--- config.mk ---
export PLATFORM = ihp-sg13g2
export DESIGN_NAME = multicycle_cu
export DESIGN_NICKNAME = d
export VERILOG_FILES = /design/src/rtl/cu_pkg.sv /design/src/rtl/cu_alu_decoder.sv /design/src/rtl/multicycle_cu.sv
export SDC_FILE = /design/constraint.sdc
export NUM_CORES = 1
export LEC_CHECK = 0
export ABC_AREA = 1
export BUFFER_PORTS_ARGS = -buffer_cell sg13g2_buf_2
export CORE_AREA = 18 18 81 84
export DETAILED_ROUTE_END_ITERATION = 7
export DIE_AREA = 0 0 99 102
export GPL_ROUTABILITY_DRIVEN = 0
export GPL_TIMING_DRIVEN = 1
export PLACE_DENSITY_LB_ADDON = 0.2
export SLEW_MARGIN = 10
export SYNTH_ARGS = -nofsm -noshare
export SYNTH_HDL_FRONTEND = slang
export SYNTH_HIERARCHICAL = 1
export SYNTH_SLANG_ARGS = --single-unit
--- constraint.sdc ---
create_clock -name clk -period 1.69 [get_ports clk]
set_input_delay 0.0845 -clock clk [delete_from_list [all_inputs] [get_ports clk]]
set_output_delay 0.0845 -clock clk [all_outputs]
set_load 0.05 [all_outputs]
--- src/rtl/cu_pkg.sv ---
// Shared types and encodings for the multicycle control unit.
// Also holds the ARM condition evaluator used at decode.
package cu_pkg;

  typedef enum logic [3:0] {
    S_FETCH,
    S_DECODE,
    S_MEMADR,
    S_MEMREAD,
    S_MEMWB,
    S_MEMWRITE,
    S_EXECR,
    S_EXECI,
    S_ALUWB,
    S_BRANCH
  } state_t;

  localparam logic [1:0] OP_DP  = 2'b00;
  localparam logic [1:0] OP_MEM = 2'b01;
  localparam logic [1:0] OP_BR  = 2'b10;
  localparam logic [1:0] OP_UND = 2'b11;

  localparam logic [3:0] ALU_ADD = 4'b0000;
  localparam logic [3:0] ALU_SUB = 4'b0001;
  localparam logic [3:0] ALU_AND = 4'b0010;
  localparam logic [3:0] ALU_ORR = 4'b0011;
  localparam logic [3:0] ALU_EOR = 4'b0100;
  localparam logic [3:0] ALU_MVN = 4'b0101;

  localparam logic [3:0] CMD_AND = 4'b0000;
  localparam logic [3:0] CMD_EOR = 4'b0001;
  localparam logic [3:0] CMD_SUB = 4'b0010;
  localparam logic [3:0] CMD_ADD = 4'b0100;
  localparam logic [3:0] CMD_TST = 4'b1000;
  localparam logic [3:0] CMD_TEQ = 4'b1001;
  localparam logic [3:0] CMD_CMP = 4'b1010;
  localparam logic [3:0] CMD_CMN = 4'b1011;
  localparam logic [3:0] CMD_ORR = 4'b1100;
  localparam logic [3:0] CMD_MOV = 4'b1101;
  localparam logic [3:0] CMD_MVN = 4'b1111;

  localparam logic [3:0] COND_EQ = 4'b0000;
  localparam logic [3:0] COND_NE = 4'b0001;
  localparam logic [3:0] COND_CS = 4'b0010;
  localparam logic [3:0] COND_CC = 4'b0011;
  localparam logic [3:0] COND_MI = 4'b0100;
  localparam logic [3:0] COND_PL = 4'b0101;
  localparam logic [3:0] COND_VS = 4'b0110;
  localparam logic [3:0] COND_VC = 4'b0111;
  localparam logic [3:0] COND_HI = 4'b1000;
  localparam logic [3:0] COND_LS = 4'b1001;
  localparam logic [3:0] COND_GE = 4'b1010;
  localparam logic [3:0] COND_LT = 4'b1011;
  localparam logic [3:0] COND_GT = 4'b1100;
  localparam logic [3:0] COND_LE = 4'b1101;
  localparam logic [3:0] COND_AL = 4'b1110;

  function automatic logic cond_met(
    input logic [3:0] c,
    input logic [3:0] nzcv
  );
    logic n, z, cy, v, r;
    {n, z, cy, v} = nzcv;
    r = 1'b0;
    case (c)
      COND_EQ: r = z;
      COND_NE: r = ~z;
      COND_CS: r = cy;
      COND_CC: r = ~cy;
      COND_MI: r = n;
      COND_PL: r = ~n;
      COND_VS: r = v;
      COND_VC: r = ~v;
      COND_HI: r = cy & ~z;
      COND_LS: r = ~cy | z;
      COND_GE: r = (n == v);
      COND_LT: r = (n != v);
      COND_GT: r = ~z & (n == v);
      COND_LE: r = z | (n != v);
      COND_AL: r = 1'b1;
      default: r = 1'b0;
    endcase
    return r;
  endfunction

endpackage

--- src/rtl/cu_alu_decoder.sv ---
// Combinational data-processing decoder: funct/sh to ALU op,
// move/shift path selects and the NZ/CV flag-write mask.
module cu_alu_decoder
  import cu_pkg::*;
(
  input  logic [1:0] op,
  input  logic [5:0] funct,
  input  logic [1:0] sh,
  output logic [3:0] alu_ctl,
  output logic       no_write,
  output logic       sh_src,
  output logic       mov_src,
  output logic       mvn_src,
  output logic [1:0] flag_w
);

  logic [3:0] cmd;
  logic       dp;
  logic       is_shift;
  logic       is_mvn;

  assign cmd = funct[4:1];
  assign dp  = (op == OP_DP);

  always_comb begin
    alu_ctl  = ALU_ADD;
    no_write = 1'b0;
    is_shift = 1'b0;
    is_mvn   = 1'b0;
    if (dp) begin
      case (cmd)
        CMD_ADD: alu_ctl = ALU_ADD;
        CMD_CMN: begin
          alu_ctl  = ALU_ADD;
          no_write = 1'b1;
        end
        CMD_SUB: alu_ctl = ALU_SUB;
        CMD_CMP: begin
          alu_ctl  = ALU_SUB;
          no_write = 1'b1;
        end
        CMD_AND: alu_ctl = ALU_AND;
        CMD_TST: begin
          alu_ctl  = ALU_AND;
          no_write = 1'b1;
        end
        CMD_ORR: alu_ctl = ALU_ORR;
        CMD_EOR: alu_ctl = ALU_EOR;
        CMD_TEQ: begin
          alu_ctl  = ALU_EOR;
          no_write = 1'b1;
        end
        CMD_MVN: begin
          alu_ctl = ALU_MVN;
          is_mvn  = 1'b1;
        end
        CMD_MOV: begin
          alu_ctl  = {2'b10, sh};
          is_shift = 1'b1;
        end
        default: alu_ctl = ALU_ADD;
      endcase
    end
  end

  assign sh_src  = is_shift | is_mvn;
  assign mov_src = is_shift & funct[5];
  assign mvn_src = is_mvn & funct[5];

  // shifter ops own the carry, so CV is left alone for them
  assign flag_w[1] = dp & funct[0];
  assign flag_w[0] = dp & funct[0] & ~alu_ctl[3];

endmodule

--- src/rtl/multicycle_cu.sv ---
// Moore FSM sequencing fetch/decode/execute/memory/writeback,
// with NZCV flag register and per-instruction condition latch.
module multicycle_cu
  import cu_pkg::*;
#(
  parameter int ALU_W       = 4,
  parameter bit MEM_WAIT_EN = 1'b1
) (
  input  logic             clk,
  input  logic             reset,
  input  logic [3:0]       cond,
  input  logic [1:0]       op,
  input  logic [5:0]       funct,
  input  logic [3:0]       rd,
  input  logic [1:0]       sh,
  input  logic [3:0]       alu_flags,
  input  logic             mem_ready,
  output logic             pc_write,
  output logic             ir_write,
  output logic             reg_write,
  output logic             mem_write,
  output logic             adr_src,
  output logic             alu_src_a,
  output logic [1:0]       alu_src_b,
  output logic [1:0]       result_src,
  output logic [1:0]       imm_src,
  output logic [1:0]       reg_src,
  output logic [ALU_W-1:0] alu_control,
  output logic             sh_src,
  output logic             mov_src,
  output logic             mvn_src,
  output logic [3:0]       state
);

  state_t     st;
  state_t     st_nx;
  logic [3:0] flags_q;
  logic       cond_ex_q;
  logic       rdy;
  logic       exec;
  logic       alu_sel;
  logic       pc_w;
  logic       ir_w;
  logic       reg_w;
  logic       mem_w;
  logic [3:0] dec_alu;
  logic       no_write;
  logic [1:0] flag_w;
  logic       pc_dst;

  cu_alu_decoder u_dec (
    .op       (op),
    .funct    (funct),
    .sh       (sh),
    .alu_ctl  (dec_alu),
    .no_write (no_write),
    .sh_src   (sh_src),
    .mov_src  (mov_src),
    .mvn_src  (mvn_src),
    .flag_w   (flag_w)
  );

  assign rdy    = mem_ready | ~MEM_WAIT_EN;
  assign exec   = (st == S_EXECR) || (st == S_EXECI);
  assign pc_dst = (rd == 4'd15);

  always_ff @(posedge clk) begin
    if (reset) begin
      st        <= S_FETCH;
      flags_q   <= '0;
      cond_ex_q <= 1'b0;
    end else begin
      st <= st_nx;
      if (st == S_DECODE)
        cond_ex_q <= cond_met(cond, flags_q);
      if (exec && cond_ex_q) begin
        if (flag_w[1])
          flags_q[3:2] <= alu_flags[3:2];
        if (flag_w[0])
          flags_q[1:0] <= alu_flags[1:0];
      end
    end
  end

  always_comb begin
    st_nx      = st;
    pc_w       = 1'b0;
    ir_w       = 1'b0;
    reg_w      = 1'b0;
    mem_w      = 1'b0;
    adr_src    = 1'b0;
    alu_src_a  = 1'b0;
    alu_src_b  = 2'b00;
    result_src = 2'b00;
    alu_sel    = 1'b0;
    unique case (st)
      S_FETCH: begin
        alu_src_a  = 1'b1;
        alu_src_b  = 2'b10;
        result_src = 2'b10;
        if (rdy) begin
          ir_w  = 1'b1;
          pc_w  = 1'b1;
          st_nx = S_DECODE;
        end
      end
      S_DECODE: begin
        alu_src_a = 1'b1;
        alu_src_b = 2'b10;
        unique case (op)
          OP_MEM: st_nx = S_MEMADR;
          OP_BR:  st_nx = S_BRANCH;
          OP_DP:  st_nx = funct[5] ? S_EXECI : S_EXECR;
          OP_UND: st_nx = S_FETCH;
          default: st_nx = S_FETCH;
        endcase
      end
      S_MEMADR: begin
        alu_src_b = 2'b01;
        st_nx = funct[0] ? S_MEMREAD : S_MEMWRITE;
      end
      S_MEMREAD: begin
        adr_src = 1'b1;
        if (rdy)
          st_nx = S_MEMWB;
      end
      S_MEMWB: begin
        result_src = 2'b01;
        reg_w = cond_ex_q;
        pc_w  = cond_ex_q & pc_dst;
        st_nx = S_FETCH;
      end
      S_MEMWRITE: begin
        adr_src = 1'b1;
        mem_w   = cond_ex_q;
        if (rdy)
          st_nx = S_FETCH;
      end
      S_EXECR, S_EXECI: begin
        alu_src_b = (st == S_EXECI) ? 2'b01 : 2'b00;
        alu_sel   = 1'b1;
        st_nx     = S_ALUWB;
      end
      S_ALUWB: begin
        reg_w = cond_ex_q & ~no_write;
        pc_w  = cond_ex_q & ~no_write & pc_dst;
        st_nx = S_FETCH;
      end
      S_BRANCH: begin
        alu_src_b  = 2'b01;
        result_src = 2'b10;
        pc_w  = cond_ex_q;
        st_nx = S_FETCH;
      end
      default: st_nx = S_FETCH;
    endcase
  end

  always_comb begin
    imm_src = 2'b00;
    case (op)
      OP_DP: begin
        if (funct[4:1] == CMD_MOV && !funct[5])
          imm_src = 2'b11;
      end
      OP_MEM:  imm_src = 2'b01;
      OP_BR:   imm_src = 2'b10;
      default: imm_src = 2'b00;
    endcase
  end

  assign reg_src[0] = (op == OP_BR);
  assign reg_src[1] = (op == OP_MEM) & ~funct[0];

  assign alu_control =
    ALU_W'(alu_sel ? dec_alu : ALU_ADD);

  // a reset cycle must never commit anything
  assign pc_write  = pc_w & ~reset;
  assign ir_write  = ir_w & ~reset;
  assign reg_write = reg_w & ~reset;
  assign mem_write = mem_w & ~reset;

  assign state = st;

endmodule

==> impl_metrics.toml, run 1 <==
[clock_tree]
cts_tree = "built"
cts-resized-gates = 0
cts_buffers = 3
postCtsSetupRepairBufs = 0
htreeDepth = 1
cts-root-buf = "buf_2"
clkSinkCount = 9
clk_latency_ns = 0.16
cts.clk_slew.worst_paths_ns = 0.06
clock_path_buffers = 2
cts-hold-fix-buffers = 0

[floorplanning]
die_h_um = 102
die_w_um = 99
core_sq_um = 4010
rows = 17
start_util_pct = 43.3
die-area_sq_um = 10100
ios = 50
n_tap_cell = 0

[power_and_ir_drop]
pwr-share-comb_pct = 50.5
irDropWorstVdd_mv = 4.33
p_leak_nw = 118
powerDensity_nw_per_um2 = 392
pwr-share-seq_pct = 39.7
clockPowerShare_pct = 9.8
power_uw = 884
swShare_pct = 43.7
p_switching_uw = 386
cell_internal_pwr_uw = 497

[worst_setup_path]
cp-start-kind = "flop"
cp_max_fo = 8
cp_top_family = "buffers and inverters"
cpMostUsedCell = "inv_1"
critPathCaptureType = "output pin"
criticalPathCategory = "reg -> out"
crit_chain = "buf_1 -> nor2_2 -> inv_1 -> a21oi_1 -> inv_1 -> o21ai_1 -> nand3_1 -> nand2b_1 -> buf_2"
path_buf_inv = 4
arrival_ns = 1.15
cp_slowest_cell = "dfrbpq_1"
critical_path_required_ns = 1.61
cpPeakStageDelay_ns = 0.21

[global_routing]
grt_max_degree = 9
grt_antenna_before_repair = 0
grt_usage_pct = 5.97
grt_pass1_vias = 1103
overflow = 0
grt_pass1_wl_um = 6720

[route]
drt_wl_total_um = 4240
wl_metal4_um = 76
vias = 1124
wl_metal3_um = 1810
first_pass_iters = 4
drt_iter0_drc = 50
drc = 0
ant_nets = 0
avgViaCountPerCell = 5.06
post_drt_wl_per_cell_um = 19.1
wl_metal2_um = 2350

[finish]
mostFrequentLayoutCell = "buf_2"
antenna_cells = 0
drive_above_1_share_pct = 32.4
final_cell_mix = "52 x buf_2, 28 x inv_1, 26 x nand2_1"
layout.nets = 248
area_growth_pct = 30.0
fin_area_sq_um = 2260
layout.filler_cells = 252

[sta]
hold_ws_ns = 0.0922
drv_fanout = 0
drv_slew = 0
skew_ns = 0.00768
slew_headroom_pct = 91.9
rsz0062_at_grt = "false"
period_share_pct = 73.2
final.setup.tns_ns = 0
tightest_slew_ns = 0.204
fmaxAchievable_ghz = 0.809
setup_violations = 0
hold_viol_final = 0
period_needed_ns = 1.24

[hold_path]
hp-class = "in -> reg"

[yosys]
syn_inst = 162
ys_seq_area_share_pct = 25.4
synth_area_sq_um = 1730
synth.distinct_cells = 23
syn_avg_cell_area_sq_um = 10.7
yosysWarnings = 4
ys_seq_elements = 9

[outcome]
status = "finished, final reports clean"

[place]
portBuffers = 49
place_area_sq_um = 2220
hpwl_um = 3760

[run]
drv_cap = 0
metrics by stage:
stage | worst slack, ns | util [%] | std cells
6_report | 0.454 | 56.2 | 222
5_1_grt | 0.329 | 56.2 | 222
4_1_cts | 0.450 | 56.2 | 222
3_5_place_dp | 0.647 | 55.4 | 218
3_3_place_gp | 0.654 | 55.4 | 218
2_1_floorplan | 0.198 | - | 170
area by class of cell:
class                           count  area (sq um)  area share [%]
Inverter                           31           180            7.96
Tie cell                            9          65.3            2.90
Clock buffer                        3          27.2            1.21
Timing Repair Buffer               50           452            20.0
Multi-Input combinational cell    119          1090            48.1
Sequential cell                     9           441            19.5
Clock inverter                      1          5.44           0.241
state kept, by name, summed over array words and instances (netlist names):
register   cells
flags_q        4
state          4
cond_ex_q      1
routing by layer:
| metal | GRT usage (%) | part of all wire, % |
|---|---|---|
| Metal5 | 0 | 0 |
| Metal4 | 0 | 1.8 |
| Metal3 | 9.03 | 43 |
| Metal2 | 15.5 | 56 |
power by group through the flow:
stage / sequential, mW / clock, mW / combinational, mW
after floorplan: 0.384 / 0 / 0.299
after global placement: 0.356 / 0 / 0.444
after detailed placement: 0.356 / 0 / 0.448
after CTS: 0.351 / 0.0893 / 0.449
after global routing: 0.354 / 0.0973 / 0.487
final: 0.351 / 0.0865 / 0.446
cell usage after synthesis (all sizes together):
cell | count | area share [%]
tiehi | 1 | 0.42
inv | 31 | 10
nor2 | 17 | 8.8
nor2b | 9 | 4.7
nand3b | 1 | 0.73
nor4 | 1 | 0.63
nand4 | 4 | 2.5
xnor2 | 2 | 1.7
buf | 2 | 1.3
nand2b | 3 | 1.6
nor3 | 8 | 5.0
a21oi | 14 | 7.3
nand3 | 15 | 7.8
dfrbpq | 9 | 25
nand2 | 32 | 15
o21ai | 12 | 6.3
xor2 | 1 | 0.84
kinds of logic after synthesis:
| logic type | synth area share (%) |
|---|---|
| buf+inv | 11.6 |
| flops | 25.4 |
| other cells | 0.418 |
| compound gates | 13.6 |
| simple gates | 46.4 |
| xor+xnor | 2.51 |
path summary, 6_finish.rpt:
kind	cells after the start	slack [ns]	start	end
max	9	0.45	state[0]	pc_write
min	2	0.09	reset	state[1]
max reg2reg	5	0.66	state[0]	state[0]
min reg2reg	2	0.31	flags_q[2]	flags_q[2]
(Power assumes the default switching activity.)
==> run 2: changes to the inputs <==
==> constraint.sdc (replaced) <==
create_clock -name clk -period 1.2 [get_ports clk]
set_input_delay 0.06 -clock clk [delete_from_list [all_inputs] [get_ports clk]]
set_output_delay 0.06 -clock clk [all_outputs]
set_load 0.05 [all_outputs]
==> run 2 against run 1 <==
- design area is 2.5% higher
- core utilization is 1.4 points higher
- sequential cell count stayed put
- sequential power is 44% higher
- largest power group unchanged
==> impl_metrics.toml, run 2 (same netlist as run 1, synthesis figures left out) <==
[outcome]
status = "finished, final reports clean"

[sta]
drv_fanout = 0
setup_violations = 0
period_needed_ns = 1.07
tightest_slew_ns = 0.203
skew_ns = 0.00229
hold_ws_ns = 0.0685
hold_viol_final = 0
drv_slew = 0
period_share_pct = 89.2
fmaxAchievable_ghz = 0.934
slew_headroom_pct = 91.9

[floorplanning]
die_h_um = 102
die_w_um = 99
core_sq_um = 4010
die-area_sq_um = 10100
rows = 17
start_util_pct = 43.3
n_tap_cell = 0
ios = 50

[clock_tree]
cts_buffers = 3
htreeDepth = 1
clk_latency_ns = 0.17
clkSinkCount = 9
clock_path_buffers = 2
cts.clk_slew.worst_paths_ns = 0.06
cts-root-buf = "buf_2"
cts_tree = "built"

[route]
drc = 0
post_drt_wl_per_cell_um = 19.4
first_pass_iters = 4
drt_wl_total_um = 4370
ant_nets = 0
drt_iter0_drc = 62
vias = 1164
avgViaCountPerCell = 5.17

[global_routing]
grt_pass1_wl_um = 6970
grt_pass1_vias = 1163
grt_max_degree = 8
overflow = 0
grt_usage_pct = 6.17
grt_antenna_before_repair = 0

[worst_setup_path]
cp_top_family = "buffers and inverters"
cp_slowest_cell = "dfrbpq_2"
critPathCaptureType = "output pin"
criticalPathCategory = "reg -> out"
arrival_ns = 1.01
reg2reg_slack_ns = 0.24
cpPeakStageDelay_ns = 0.23
cp_max_fo = 4
cp-start-kind = "flop"
r2r_start = "state[2]"
path_buf_inv = 4
critical_path_required_ns = 1.14
crit_chain = "inv_4 -> nor2_2 -> inv_2 -> a21oi_2 -> inv_1 -> o21ai_1 -> nand3_1 -> nand2b_1 -> buf_8"
rr_worst_depth = 7
worstReg2RegEnd = "flags_q[0]"

[finish]
mostFrequentLayoutCell = "buf_2"
layout.filler_cells = 265
final_cell_mix = "51 x buf_2, 28 x inv_1, 26 x nand2_1"
area_growth_pct = 33.3
fin_area_sq_um = 2310
drive_above_1_share_pct = 34.7
layout.nets = 251
antenna_cells = 0

[hold_path]
hp-class = "in -> reg"
holdPathEnd = "state[3]"
hold_depth = 2
hp-start = "reset"

[run]
drv_cap = 0

[place]
place_area_sq_um = 2230
hpwl_um = 3790
portBuffers = 49

[power_and_ir_drop]
powerDensity_nw_per_um2 = 555
p_leak_nw = 112
irDropWorstVdd_mv = 10.3
-- run 2: cell count changes in the layout (fill, tap and decap cells not counted) --
cell	delta
a21oi_1	-1
a21oi_2	+1
buf_1	+3
buf_2	-1
buf_8	+1
dfrbpq_1	-4
dfrbpq_2	+4
nor3_1	-1
nor3_2	+1
-- run 2: through the flow --
step	setup TNS [ns]	setup WS, ns	cells	total power, mW	util [%]
4_1_cts	0	0.0694	222	1.26	56.4
2_1_floorplan	0	0.000602	170	0.964	-
6_report	0	0.129	225	1.28	57.6
5_1_grt	-0.00382	-0.00382	225	1.36	57.6
3_5_place_dp	0	0.187	218	1.13	55.6
3_3_place_gp	0	0.201	218	1.13	55.6
-- run 2: power by group --
group	internal [mW]	switching (mW)	total [mW]
combinational	0.203	0.445	0.648
sequential	0.466	0.0412	0.507
clock	0.0524	0.0743	0.127
total	0.722	0.560	1.28
-- run 2: area by class of cell --
class / count / area [sq um] / share of cell area (%)
Multi-Input combinational cell: 119 / 1100 / 47.5
Timing Repair Buffer: 53 / 488 / 21.1
Sequential cell: 9 / 448 / 19.4
Inverter: 31 / 180 / 7.77
Tie cell: 9 / 65.3 / 2.83
Clock buffer: 3 / 27.2 / 1.18
Clock inverter: 1 / 5.44 / 0.235
-- run 2: per-layer routing --
metal	vias up	part of all wire, %	track usage [%]	wire length, um
Metal5	-	0	0	0
Metal4	0	1.9	0	85
Metal3	25	44	9.77	1920
Metal2	499	54	15.5	2360
Metal1	640	-	-	-
-- run 2: repair_timing --
item | CTS | global route
setup endpoints to repair | 0 | 2
hold endpoints to repair | 0 | 0
gates resized for setup | 0 | 7
hold buffers | 0 | 0
setup buffers | 0 | 3
-- run 2: worst max-delay path by stage --
stage	from	end	slack, ns	cells after the start
after floorplan	state[0]	pc_write	0.0006	5
after global placement	op[1]	pc_write	0.20	11
after detailed placement	op[1]	pc_write	0.19	11
after CTS	state[2]	pc_write	0.07	9
after global routing	state[2]	pc_write	-0.004	9
final	state[2]	pc_write	0.13	9
==> run 3: changes to the inputs <==
--- a/config.mk
+++ b/config.mk
@@ -13,6 +13,7 @@
 export GPL_ROUTABILITY_DRIVEN = 0
 export GPL_TIMING_DRIVEN = 1
 export PLACE_DENSITY_LB_ADDON = 0.2
+export SETUP_SLACK_MARGIN = 0.4
 export SLEW_MARGIN = 10
 export SYNTH_ARGS = -nofsm -noshare
 export SYNTH_HDL_FRONTEND = slang
==> run 3 against run 2 <==
- count of clock-buffer cells in the layout did not move
- core utilization up 17 points
- register-to-register slack lost 0.14 ns
- critical path type is now reg -> reg
==> impl_metrics.toml, run 3 (same netlist as run 1, synthesis figures left out) <==
[global_routing]
grt_max_degree = 8
grt_pass1_vias = 1318
grt_usage_pct = 7.44
grt_antenna_before_repair = 0
overflow = 0
grt_pass1_wl_um = 8420

[sta]
drv_fanout = 0
tightest_slew_ns = 0.160
setup_violations = 0
hold_viol_final = 0
skew_ns = 0.0131
rsz0062_at_grt = "true"
period_share_pct = 91.9
final.setup.tns_ns = 0
drv_slew = 0
setup_ws_ns = 0.0973
fmaxAchievable_ghz = 0.907
hold_ws_ns = 0.0928
period_needed_ns = 1.10
slew_headroom_pct = 93.6

[worst_setup_path]
critical_path_required_ns = 1.24
critPathCaptureType = "flop"
rr_worst_depth = 9
criticalPathCategory = "reg -> reg"
startpoint = "state[2]"
reg2reg_slack_ns = 0.1
arrival_ns = 1.15
crit_end = "state[0]"
r2r_start = "state[2]"
cp_max_fo = 5
worstReg2RegEnd = "state[0]"
cp-start-kind = "flop"

[outcome]
status = "finished, final reports clean"

[place]
portBuffers = 49
pre_cts_ws_ns = 0.173
place_inst = 218
hpwl_um = 3840

[route]
drc = 0
post_drt_wl_per_cell_um = 20.6
drt_wl_total_um = 5320
top_layer_used = "Metal4"
wl_metal3_um = 2150
ant_nets = 0
avgViaCountPerCell = 5.16
drt_iter0_drc = 92
wl_metal4_um = 305
wl_metal2_um = 2860
first_pass_iters = 4
vias = 1331

[clock_tree]
cts-root-buf = "buf_2"
cts.clk_slew.worst_paths_ns = 0.07
htreeDepth = 1
clk_latency_ns = 0.16
cts_tree = "built"
cts_buffers = 3
clkSinkCount = 9
clock_path_buffers = 2

[finish]
finalNonFillerCells = 258
area_growth_pct = 73.0
drive_above_1_share_pct = 43.8
fin_util_pct = 74.8
layout.nets = 284
antenna_cells = 0
final_cell_mix = "41 x buf_2, 24 x buf_1, 23 x inv_1"
mostFrequentLayoutCell = "buf_2"

[floorplanning]
rows = 17
n_tap_cell = 0
core_sq_um = 4010
start_util_pct = 43.3
die_w_um = 99
ios = 50
die-area_sq_um = 10100
die_h_um = 102

[power_and_ir_drop]
p_leak_nw = 89.2
irDropWorstVdd_mv = 7.46
powerDensity_nw_per_um2 = 583

[run]
drv_cap = 0

[hold_path]
hp-class = "in -> reg"
[run 3: changes by cell type in the layout (fill, tap and decap cells not counted), sizes merged]
cell | before | now
buf | 56 | 89
[run 3: layout make-up]
| cell class | count | area (sq um) |
|---|---|---|
| tie cells | 9 | 65.3 |
| fillers | 204 | 1010 |
| inverters | 31 | 192 |
| repair buffers | 86 | 1080 |
| multi-input cells | 119 | 1180 |
| clock inverters | 1 | 5.44 |
| flip-flops and latches | 9 | 448 |
| clock buffers | 3 | 27.2 |
[run 3: what timing repair did]
action / 4_1_cts / 5_1_grt
setup endpoints to repair: 23 / 27
resized for setup: 44 / 15
setup buffers: 28 / 8
hold buffers: 0 / 0
pin swaps: 16 / 16
[run 3: worst min-delay path by stage]
stage / start / endpoint / slack, ns / cells after the start
2_1_floorplan: reset / state[3] / 0.11 / 1
3_3_place_gp: reset / state[3] / 0.26 / 2
3_5_place_dp: reset / state[3] / 0.27 / 2
4_1_cts: reset / state[3] / 0.08 / 2
5_1_grt: reset / state[3] / 0.09 / 2
6_report: reset / state[3] / 0.09 / 2
[run 3: stage by stage]
stage,area [sq um],power (mW)
after global placement,2270,1.15
after global routing,3000,1.84
final,3000,1.75
after detailed placement,2270,1.16
after CTS,2820,1.63
after floorplan,1870,1.02
[run 3: routing by layer]
layer,vias up,GRT usage [%]
Metal2,559,20.3
Metal5,-,0
Metal4,0,0.0470
Metal1,710,-
Metal3,62,10.4
[run 3: power by group]
part	total (mW)	internal, mW	switching [mW]
Clock	0.123	0.0524	0.0703
Sequential	0.501	0.466	0.0353
Combinational	1.13	0.543	0.584
Total	1.75	1.06	0.690
[run 3: worst max-delay path, stage by stage (launching register included)]
cell and delay, ns:
dfrbpq_2 0.23, inv_4 0.04, nor2_2 0.08, buf_1 0.09
nand3_1 0.11, buf_2 0.12, nand3_1 0.05, nand2_2 0.10
buf_1 0.10, a21oi_2 0.07
